## src/rtl/impact_sram_access_ctrl.sv

```systemverilog
// Word-level read/write sequencer for the IMPACT SRAM array pins.
// Each request runs precharge, word-line pulse, sense and recovery phases.
module impact_sram_access_ctrl #(
    parameter int PRE_CYC = 2,
    parameter int WL_CYC  = 3,
    parameter int CNT_W   = 8
) (
    input  logic        wb_clk_i,
    input  logic        rst_n,
    input  logic        req_valid,
    output logic        req_ready,
    input  logic        req_we,
    input  logic [4:0]  req_addr,
    input  logic [31:0] req_wdata,
    output logic [31:0] wl,
    output logic [31:0] bl_out,
    output logic [31:0] bl_oe,
    input  logic [31:0] bl_in,
    output logic [31:0] blb_out,
    output logic [31:0] blb_oe,
    input  logic [31:0] blb_in,
    output logic [31:0] rdata,
    output logic [31:0] rfault,
    output logic        rvalid,
    output logic        busy
);

    typedef enum logic [1:0] {
        IDLE = 2'd0,
        PRE  = 2'd1,
        WLA  = 2'd2,
        REC  = 2'd3
    } state_t;

    state_t            state_r, state_s;
    logic [CNT_W-1:0]  cnt_r, cnt_s;
    logic              we_r;
    logic [4:0]        addr_r;
    logic [31:0]       wdata_r;
    logic              accept_s;
    logic              sample_s;
    logic [31:0]       wl_s, bl_out_s, bl_oe_s, blb_out_s, blb_oe_s;
    logic              rvalid_s, busy_s;

    function automatic logic [31:0] wl_decode(input logic [4:0] a);
        wl_decode = 32'd1 << a;
    endfunction

    // Ready is combinational so reset withdraws it without waiting for a clock.
    assign req_ready = (state_r == IDLE) && rst_n;

    // Next-state and phase counter.
    always_comb begin
        state_s  = state_r;
        cnt_s    = cnt_r;
        sample_s = 1'b0;
        accept_s = req_valid && (state_r == IDLE);
        case (state_r)
            IDLE: begin
                if (accept_s) begin
                    state_s = PRE;
                    cnt_s   = CNT_W'(PRE_CYC - 1);
                end else begin
                    state_s = IDLE;
                    cnt_s   = {CNT_W{1'b0}};
                end
            end
            PRE: begin
                if (cnt_r == {CNT_W{1'b0}}) begin
                    state_s = WLA;
                    cnt_s   = CNT_W'(WL_CYC - 1);
                end else begin
                    cnt_s   = cnt_r - {{(CNT_W-1){1'b0}}, 1'b1};
                end
            end
            WLA: begin
                if (cnt_r == {CNT_W{1'b0}}) begin
                    state_s  = REC;
                    sample_s = ~we_r;
                end else begin
                    cnt_s    = cnt_r - {{(CNT_W-1){1'b0}}, 1'b1};
                end
            end
            REC: begin
                state_s = IDLE;
                cnt_s   = {CNT_W{1'b0}};
            end
            default: begin
                state_s = IDLE;
                cnt_s   = {CNT_W{1'b0}};
            end
        endcase
    end

    // Pin values for the state being entered, so every pin comes straight from a flop.
    always_comb begin
        wl_s      = 32'd0;
        bl_out_s  = 32'd0;
        bl_oe_s   = 32'd0;
        blb_out_s = 32'd0;
        blb_oe_s  = 32'd0;
        rvalid_s  = 1'b0;
        busy_s    = (state_s != IDLE);
        case (state_s)
            PRE: begin
                bl_out_s  = 32'hFFFF_FFFF;
                blb_out_s = 32'hFFFF_FFFF;
                bl_oe_s   = 32'hFFFF_FFFF;
                blb_oe_s  = 32'hFFFF_FFFF;
            end
            WLA: begin
                wl_s = wl_decode(addr_r);
                if (we_r) begin
                    bl_out_s  = wdata_r;
                    blb_out_s = ~wdata_r;
                    bl_oe_s   = 32'hFFFF_FFFF;
                    blb_oe_s  = 32'hFFFF_FFFF;
                end else begin
                    bl_oe_s   = 32'd0;
                    blb_oe_s  = 32'd0;
                end
            end
            REC: begin
                rvalid_s = ~we_r;
            end
            default: begin
                rvalid_s = 1'b0;
            end
        endcase
    end

    // State, latched request and registered pins.
    always_ff @(posedge wb_clk_i or negedge rst_n) begin
        if (!rst_n) begin
            state_r <= IDLE;
            cnt_r   <= {CNT_W{1'b0}};
            we_r    <= 1'b0;
            addr_r  <= 5'd0;
            wdata_r <= 32'd0;
            wl      <= 32'd0;
            bl_out  <= 32'd0;
            bl_oe   <= 32'd0;
            blb_out <= 32'd0;
            blb_oe  <= 32'd0;
            rdata   <= 32'd0;
            rfault  <= 32'd0;
            rvalid  <= 1'b0;
            busy    <= 1'b0;
        end else begin
            state_r <= state_s;
            cnt_r   <= cnt_s;
            if (accept_s) begin
                we_r    <= req_we;
                addr_r  <= req_addr;
                wdata_r <= req_wdata;
            end
            if (sample_s) begin
                rdata  <= bl_in;
                rfault <= ~(bl_in ^ blb_in);
            end
            wl      <= wl_s;
            bl_out  <= bl_out_s;
            bl_oe   <= bl_oe_s;
            blb_out <= blb_out_s;
            blb_oe  <= blb_oe_s;
            rvalid  <= rvalid_s;
            busy    <= busy_s;
        end
    end

endmodule

```

## config.mk

```make
export PLATFORM = ihp-sg13g2
export DESIGN_NAME = impact_sram_access_ctrl
export DESIGN_NICKNAME = d
export VERILOG_FILES = /design/src/rtl/impact_sram_access_ctrl.sv
export SDC_FILE = /design/constraint.sdc
export NUM_CORES = 1
export LEC_CHECK = 0
export BUFFER_PORTS_ARGS = -buffer_cell sg13g2_buf_2
export CORE_MARGIN = 25
export CORE_UTILIZATION = 44
export DETAILED_ROUTE_END_ITERATION = 8
export GPL_ROUTABILITY_DRIVEN = 0
export PLACE_DENSITY = 0.71
export RECOVER_POWER = 100
export SLEW_MARGIN = 20
export SYNTH_ARGS = -nofsm -noshare
export SYNTH_HDL_FRONTEND = slang
export SYNTH_SLANG_ARGS = --single-unit
```

## constraint.sdc

```tcl
create_clock -name wb_clk_i -period 1.4 [get_ports wb_clk_i]
set_input_delay 0.35 -clock wb_clk_i [delete_from_list [all_inputs] [get_ports wb_clk_i]]
set_output_delay 0.35 -clock wb_clk_i [all_outputs]
set_load 0.05 [all_outputs]
```

==> results.json, run 1 <==
{
  "p_sw_frac": 0.374,
  "nets": 1398,
  "finalCriticalPeriod_ps": 1360,
  "htree_levels": 2,
  "critPathKind": "flip-flop to output port",
  "end_kind": "output port",
  "synth-main-ff-cell": "dfrbpq_1",
  "dpl_cell_area_um2": 20400,
  "final_area_um2": 21700,
  "hold_violations": 0,
  "power_density_nw_per_um2": 1350,
  "grt_max_degree": 9,
  "wl_per_cell_um": 32.5,
  "drive_gt1_frac": 0.175,
  "max_cap_viol_count": 0,
  "first_pass_iters": 4,
  "drv_fanout": 0,
  "rsz0062_at_grt": "yes",
  "synth_top_cell_by_area": "dfrbpq_1",
  "seq_area_frac_synth": 0.602,
  "grt_overflow": 0,
  "synth_commonest_cells": "211 x dfrbpq_1, 129 x nand3_1, 107 x buf_1, 104 x nand2_1, 102 x o21ai_1",
  "taps": 0,
  "clockBufferDepth": 3,
  "port_buffers": 331,
  "clk_latency_ps": 300,
  "yosys-top-cells-area": "dfrbpq_1 60%, mux2_1 7.5%, nand3_1 6.8%",
  "drtIter0Drc": 547,
  "synthesis.area_um2": 17200,
  "ios": 332,
  "ys_ff_latch": 211,
  "critPathRequiredTime_ps": 1050,
  "finalSetupViolations": 0,
  "core_area_um2": 37900,
  "syn_avg_cell_area_um2": 18.9,
  "clock-sinks": 211,
  "ant_nets": 0,
  "dp.cells": 1258,
  "drc": 0,
  "crit_fanout": 8,
  "grt_pass1_vias": 7735,
  "start_util": 0.453,
  "arrival_ps": 1010,
  "via_per_inst": 5.90,
  "cts_tree": "done",
  "numCtsBuffers": 32,
  "yosysWarnings": 1,
  "grt_pass1_wl_um": 60900,
  "synth_top_area_frac": 0.602,
  "clock.fmax_ghz": 0.734,
  "clockPowerShare": 0.169,
  "die_y_um": 248,
  "synth_most_common_cell": "dfrbpq_1",
  "grt.total_usage": 0.0870,
  "hp-class": "primary input to flip-flop",
  "routed_wl_um": 42000,
  "status": "finished clean",
  "antenna_found_initial": 0,
  "die-area_um2": 61300,
  "die_x_um": 248,
  "clockRootBuffer": "buf_8",
  "layoutNonFillerInstCount": 1293,
  "synth_nets": 1012,
  "fin_worst_skew_ps": 6.59,
  "detailed_place_hpwl_um": 34100,
  "rows": 51,
  "postCtsHoldBufs": 0,
  "seq_power_share": 0.428,
  "seq_area_um2": 10300,
  "fill_cells": 2047,
  "slew_viol_final": 0,
  "ir_drop_v": 0.0336,
  "power_mw": 29.2,
  "cellLeakagePower_nw": 1170,
  "syn2layout_area_growth_pct": 26.0,
  "p_comb_frac": 0.403,
  "p_sw_mw": 11.0,
  "startpoint_type": "flip-flop",
  "worst_pin_slew_ps": 278,
  "ys_types": 27,
  "max-slew-margin-rel": 0.889,
  "clk_pin_slew_ps": 30,
  "via_count": 7626,
  "syn_inst": 907,
  "min_period_over_period": 0.973,
  "multi_input_area_um2": 5510,
  "antennaDiodeCount": 0,
  "internal_power_mw": 18.3
}
layout make-up:
| cell class | instances | area share |
|---|---|---|
| Clock buffer | 34 | 0.0662 |
| Inverter | 36 | 0.00905 |
| Multi-Input combinational cell | 521 | 0.254 |
| Sequential cell | 211 | 0.478 |
| Timing Repair Buffer | 491 | 0.193 |
power groups by stage:
stage	Combinational (mW)	Clock, mW	Sequential [mW]
finish	11.8	4.95	12.5
global route	12.6	5.22	12.7
CTS	12.2	5.00	12.6
detailed placement	11.9	0	12.6
global placement	11.8	0	12.6
floorplan	5.63	0	15.2
registers in the layout (all words and copies together) (netlist names):
name and flops:
bl_out 32, rfault 32, rvalid 1, busy 1, cnt_r 8, wdata_r 32, addr_r 5, we_r 1
rdata 32, wl 32, blb_out 32, state_r 2, blb_oe 1
critical path, stage by stage, from the launching register on:
cell and delay, ps:
dfrbpq_2 210, buf_8 90, buf_8 70, buf_2 110, buf_8 110, buf_4 130
cell families (layout without fill, tap and decap cells):
| kind of cell | after synthesis | count (layout) | synth area share |
|---|---|---|---|
| AOI/OAI and AO/OA | 111 | 111 | 0.0591 |
| xor gates and xnor gates | 33 | 33 | 0.0279 |
| muxes | 71 | 71 | 0.0750 |
| buffers and inverters | 175 | 561 | 0.0773 |
| DFF | 211 | 211 | 0.602 |
| and+or+nand+nor | 306 | 306 | 0.159 |
placed cells by master, fill, tap and decap left out, types with 33 or more instances in the layout:
cell type | netlist | layout
dfrbpq_1 | 211 | 210
inv_1 | 36 | 36
o21ai_1 | 102 | 102
nand3_1 | 129 | 129
xor2_1 | 33 | 33
buf_2 | 20 | 155
buf_1 | 107 | 309
nand2_1 | 104 | 104
mux2_1 | 71 | 71
layer usage:
| layer | share of wire | up-vias | wire length (µm) | GRT usage |
|---|---|---|---|---|
| Metal5 | 0.00017 | - | 7 | 0 |
| Metal4 | 0.018 | 2 | 765 | 0 |
| Metal3 | 0.47 | 137 | 19700 | 0.144 |
| Metal2 | 0.51 | 3532 | 21500 | 0.210 |
| Metal1 | - | 3955 | - | - |
path summary, 6_finish.rpt:
path / start / end / slack, ps / cells after the start
setup / recovery: blb_oe[30]$_DFF_PN0_ / bl_oe[9] / 40 / 5
hold / removal: req_wdata[12] / wdata_r[12]$_DFFE_PN0P_ / 240 / 2
setup reg to reg: cnt_r[3]$_DFFE_PN0P_ / rdata[16]$_DFFE_PN0P_ / 80 / 6
hold reg to reg: rfault[22]$_DFFE_PN0P_ / rfault[22]$_DFFE_PN0P_ / 280 / 2
max in group asynchronous: rst_n / wl[29]$_DFF_PN0_ / 330 / 4
min in group asynchronous: rst_n / blb_out[24]$_DFF_PN0_ / 310 / 1
timing repair:
item | in CTS | in global routing
endpoints found under the setup margin | 23 | 27
pin swaps | 0 | 2
endpoints found under the hold margin | 0 | 0
resized for setup | 27 | 8
setup buffers | 0 | 1
metrics by stage:
stage	util	TNS, ps	hold slack (ps)	setup WS (ps)
CTS	0.581	-290	219	-31.4
global route	0.571	-92.7	209	-32.5
finish	0.571	0	244	38.0
global placement	0.539	0	271	138
floorplan	-	0	284	25.3
detailed placement	0.539	0	275	117
(Power assumes the default switching activity.)
==> run 2: changes to the inputs <==
--- a/config.mk
+++ b/config.mk
@@ -7,10 +7,10 @@
 export LEC_CHECK = 0
 export BUFFER_PORTS_ARGS = -buffer_cell sg13g2_buf_2
 export CORE_MARGIN = 25
-export CORE_UTILIZATION = 44
+export CORE_UTILIZATION = 25
+export CTS_CLUSTER_SIZE = 5
 export DETAILED_ROUTE_END_ITERATION = 8
 export GPL_ROUTABILITY_DRIVEN = 0
-export PLACE_DENSITY = 0.71
 export RECOVER_POWER = 100
 export SLEW_MARGIN = 20
 export SYNTH_ARGS = -nofsm -noshare
==> run 2 against run 1 <==
  * First-iteration DRC count decreased by 11%
  * Wire length grew 8.2%
  * Setup slack worse by 98 ps
  * The flow now finishes with violations (setup timing)
  * Sequential share of layout area is 3.5 points lower
  * Clock skew increased by 1.0 ps
  * Largest power group is now combinational logic
  * Combinational power increased by 8%
  * Global-route usage shrank 2.9 points
==> results.json, run 2 (synthesis results as in run 1) <==
{
  "final_cell_mix": "305 x buf_1, 209 x dfrbpq_1, 152 x buf_2",
  "path_common_cell": "buf_16",
  "antennaDiodeCount": 0,
  "reg2reg_from": "cnt_r[4]$_DFFE_PN0P_",
  "layout_setup_ws_ps": -59.5,
  "final_area_um2": 23300,
  "holdWs_ps": 216,
  "die_x_um": 312,
  "grt_overflow": 0,
  "critPathRequiredTime_ps": 1050,
  "clk_pin_slew_ps": 20,
  "via_count": 7843,
  "cp_slowest_cell": "dfrbpq_2",
  "power_density_nw_per_um2": 1410,
  "critPathKind": "flip-flop to output port",
  "clk_latency_ps": 330,
  "grt_pass1_wl_um": 64200,
  "worst_pin_slew_ps": 360,
  "syn2layout_area_growth_pct": 35.9,
  "hold_end": "wdata_r[19]$_DFFE_PN0P_",
  "die-area_um2": 97400,
  "status": "finished with violations",
  "clock.fmax_ghz": 0.685,
  "dpl_cell_area_um2": 20700,
  "drive_gt1_frac": 0.204,
  "port_buffers": 331,
  "cts_tree": "done",
  "hp-class": "primary input to flip-flop",
  "hold_violations": 0,
  "postCtsHoldBufs": 0,
  "numCtsBuffers": 52,
  "core_area_um2": 67200,
  "first_pass_iters": 4,
  "fin_worst_skew_ps": 7.60,
  "clockBufferDepth": 3,
  "violations": "setup timing",
  "die_y_um": 312,
  "grt_max_degree": 9,
  "nets": 1437,
  "grt_pass1_vias": 8136,
  "wl_per_cell_um": 34.0,
  "rsz0062_at_grt": "yes",
  "arrival_ps": 1110,
  "reg2reg_depth": 6,
  "clock-sinks": 211,
  "taps": 0,
  "antenna_found_initial": 0,
  "layout_commonest_cell": "buf_1",
  "cp_cell_sequence": "buf_8 > buf_16 > buf_16 > buf_16 > buf_2 > buf_2",
  "htree_levels": 3,
  "min_period_over_period": 1.04,
  "start_util": 0.255,
  "grt.total_usage": 0.0584,
  "detailed_place_hpwl_um": 35100,
  "max-slew-margin-rel": 0.857,
  "finalCriticalPeriod_ps": 1460,
  "hold_depth": 2,
  "rr_endpoint": "rdata[26]$_DFFE_PN0P_",
  "rows": 68,
  "rrSetupSlack_ps": -40,
  "slew_viol_final": 0,
  "ios": 332,
  "tns_ps": -594,
  "via_per_inst": 5.87,
  "ant_nets": 0,
  "end_kind": "output port",
  "max_stage_delay_ps": 190,
  "ir_drop_v": 0.0268,
  "post-route-util": 0.347,
  "drtIter0Drc": 487,
  "finalSetupViolations": 25,
  "min_from": "req_wdata[19]",
  "cellLeakagePower_nw": 2930,
  "routed_wl_um": 45400,
  "clockRootBuffer": "buf_8",
  "drc": 0,
  "drv_fanout": 0,
  "crit_fanout": 7,
  "max_cap_viol_count": 0,
  "startpoint_type": "flip-flop"
}
## run 2: cell count changes in the layout (fill, tap and decap cells not counted), moves of 3 or more
cell,before,now
buf_2,155,152
buf_4,12,24
nor4_1,2,5
buf_8,20,26
buf_1,309,305
buf_16,29,61
nor4_2,8,5
## run 2: layer usage
layer / GRT usage / share of wire / routed length, µm / up-vias
Metal1: - / - / - / 4033
Metal3: 0.0994 / 0.47 / 21200 / 125
Metal2: 0.138 / 0.52 / 23700 / 3685
Metal4: 0 / 0.011 / 497 / 0
Metal5: 0 / 0 / 0 / -
## run 2: worst max-delay path by stage
stage                               from               endpoint  depth (start not counted)
detailed placement  cnt_r[4]$_DFFE_PN0P_  blb_out[31]$_DFF_PN0_                          6
CTS                 blb_oe[30]$_DFF_PN0_               bl_oe[2]                          7
global placement    cnt_r[4]$_DFFE_PN0P_    bl_out[9]$_DFF_PN0_                          6
global route        blb_oe[30]$_DFF_PN0_              bl_oe[19]                          6
finish              blb_oe[30]$_DFF_PN0_              bl_oe[19]                          6
floorplan           blb_oe[30]$_DFF_PN0_              bl_oe[10]                          1
## run 2: final cells by class
type	count	area (µm²)
inverters	36	196
clock inverters	1	5.44
multi-input cells	521	5480
clock buffers	58	2410
fillers	4250	43900
repair buffers	510	4910
flip-flops and latches	211	10300
## run 2: what timing repair did
| action | 4_1_cts | 5_1_grt |
|---|---|---|
| setup endpoints to repair | 30 | 70 |
| resized for setup | 48 | 33 |
| pin swaps | 0 | 1 |
| setup buffers | 6 | 3 |
## run 2: power breakdown
part / switching, mW / internal (mW) / total, mW
registers: 0.914 / 11.6 / 12.5
logic: 8.62 / 4.20 / 12.8
clock network: 2.17 / 5.46 / 7.64
total: 11.7 / 21.3 / 33.0
## run 2: critical path, delay by kind of cell (launching register included)
family	cells	cell delay, ps
DFF	1	190
buffers and inverters	6	580
## run 2: metrics by stage
step	power, mW	setup slack (ps)	cells
global placement	24.7	68.7	1269
CTS	33.3	-37.8	1334
detailed placement	24.8	58.0	1269
global route	34.4	-136	1337
floorplan	20.9	25.3	907
finish	33.0	-59.5	1337
==> run 3: changes to the inputs <==
--- a/config.mk
+++ b/config.mk
@@ -8,6 +8,7 @@
 export BUFFER_PORTS_ARGS = -buffer_cell sg13g2_buf_2
 export CORE_MARGIN = 25
 export CORE_UTILIZATION = 25
+export CTS_BUF_LIST = sg13g2_buf_4 sg13g2_buf_8
 export CTS_CLUSTER_SIZE = 5
 export DETAILED_ROUTE_END_ITERATION = 8
 export GPL_ROUTABILITY_DRIVEN = 0
==> run 3 against run 2 <==
  * The flow now finishes without violations
  * Cell count is essentially flat
  * Global-route usage fell by 0.058 points
  * Power is 11% lower
  * Core utilization down 2.1 points
  * Register-to-register slack better by 150 ps
  * Sequential share of layout area grew 2.8 points
  * Largest cell class unchanged
  * Combinational power shrank 5%
  * First-iteration DRC count decreased by 9.4%
  * Wire length fell by 3.2%
  * Hold slack improved by 23 ps
  * Clock skew rose by 7.9 ps
  * Via count about the same
==> results.json, run 3 (synthesis results as in run 1) <==
{
  "hp-class": "primary input to flip-flop",
  "nets": 1436,
  "rsz0062_at_grt": "no",
  "critPathKind": "flip-flop to output port",
  "cellLeakagePower_nw": 2970,
  "drv_fanout": 0,
  "layout_setup_ws_ps": 91.2,
  "dr_wl_metal3_um": 20700,
  "finalSetupViolations": 0,
  "rows": 68,
  "reg2reg_from": "cnt_r[0]$_DFFE_PN0P_",
  "dr.max_layer_used": "Metal5",
  "taps": 0,
  "clock-sinks": 211,
  "ant_nets": 0,
  "crit_start": "blb_oe[30]$_DFF_PN0_",
  "ir_drop_v": 0.0304,
  "crit_family": "buffers and inverters",
  "clk_latency_ps": 300,
  "drive_gt1_frac": 0.195,
  "htree_levels": 3,
  "crit_fanout": 7,
  "critPathRequiredTime_ps": 1050,
  "clock.fmax_ghz": 0.764,
  "hold_depth": 2,
  "arrival_ps": 960,
  "routed_wl_um": 44000,
  "dr_wl_metal4_um": 801,
  "grt_pass1_wl_um": 63600,
  "die-area_um2": 97400,
  "reg2reg_depth": 6,
  "worst-path-buf-inv": 5,
  "max_cap_viol_count": 0,
  "drtIter0Drc": 441,
  "min_from": "req_wdata[19]",
  "clk_pin_slew_ps": 30,
  "first_pass_iters": 4,
  "start_util": 0.255,
  "cp_slowest_cell": "dfrbpq_2",
  "die_y_um": 312,
  "final_cell_mix": "316 x buf_1, 208 x dfrbpq_1, 156 x buf_2",
  "cts_tree": "done",
  "rrSetupSlack_ps": 110,
  "fin_worst_skew_ps": 15.5,
  "max-slew-margin-rel": 0.882,
  "hold_violations": 0,
  "via_count": 7838,
  "finalCriticalPeriod_ps": 1310,
  "detailed_place_hpwl_um": 35100,
  "grt_overflow": 0,
  "die_x_um": 312,
  "grt.total_usage": 0.0578,
  "rr_endpoint": "rfault[26]$_DFFE_PN0P_",
  "drc": 0,
  "startpoint_type": "flip-flop",
  "clockBufferDepth": 3,
  "worst_pin_slew_ps": 295,
  "via_per_inst": 5.87,
  "max_stage_delay_ps": 200,
  "port_buffers": 331,
  "end_kind": "output port",
  "wl_per_cell_um": 32.9,
  "clockRootBuffer": "buf_8",
  "status": "finished clean",
  "layout_commonest_cell": "buf_1",
  "antenna_found_initial": 0,
  "cp_cell_sequence": "buf_8 > buf_16 > buf_16 > buf_2 > buf_2",
  "min_period_over_period": 0.935,
  "postCtsHoldBufs": 0,
  "syn2layout_area_growth_pct": 27.8,
  "numCtsBuffers": 52,
  "grt_pass1_vias": 8112,
  "final_area_um2": 22000,
  "grt_max_degree": 9,
  "hold_end": "wdata_r[19]$_DFFE_PN0P_",
  "slew_viol_final": 0,
  "power_density_nw_per_um2": 1340,
  "core_area_um2": 67200,
  "dpl_cell_area_um2": 20700,
  "post-place-ws_ps": 58.0,
  "ios": 332,
  "antennaDiodeCount": 0,
  "drt-metal2-wl_um": 22400
}
==> run 3: cell types whose count changed in the layout (fill, tap and decap cells not counted), sizes merged <==
cell  previous run  this run
buf            568       567
==> run 3: worst max path at each step <==
stage | cells after the start | endpoint | slack (ps)
after global routing | 6 | rdata[27]$_DFFE_PN0P_ | 7
after global placement | 6 | bl_out[9]$_DFF_PN0_ | 70
after detailed placement | 6 | blb_out[31]$_DFF_PN0_ | 60
after CTS | 7 | bl_oe[2] | -9
final | 5 | blb_oe[2] | 90
after floorplan | 1 | bl_oe[10] | 30
==> run 3: layer usage <==
metal | vias to the layer above | GRT usage
Metal2 | 3624 | 0.136
Metal1 | 4042 | -
Metal5 | - | 0.000315
Metal4 | 2 | 0
Metal3 | 170 | 0.0983
==> run 3: where the power goes <==
part	internal, mW	switching (mW)
sequential	11.6	0.907
combinational	3.80	8.43
clock	3.03	1.74
total	18.4	11.1
==> run 3: through the flow <==
step / power [mW] / util / TNS, ps / cells / hold slack, ps
global route: 30.9 / 0.327 / 0 / 1336 / 186
detailed placement: 24.8 / 0.308 / 0 / 1269 / 278
floorplan: 20.9 / - / 0 / 907 / 284
CTS: 30.4 / 0.336 / -59.8 / 1334 / 201
finish: 29.5 / 0.327 / 0 / 1336 / 239
global placement: 24.7 / 0.308 / 0 / 1269 / 273
==> run 3: final cells by class <==
class	count	area [µm²]
inverters	36	196
fillers	4385	45300
clock buffers	58	1370
flip-flops and latches	211	10300
repair buffers	509	4590
multi-input cells	521	5460
clock inverters	1	5.44
==> run 3: what timing repair did <==
action,in CTS,in global routing
pin swaps,0,1
setup endpoints to repair,23,69
gates resized for setup,43,8
setup buffers,6,3
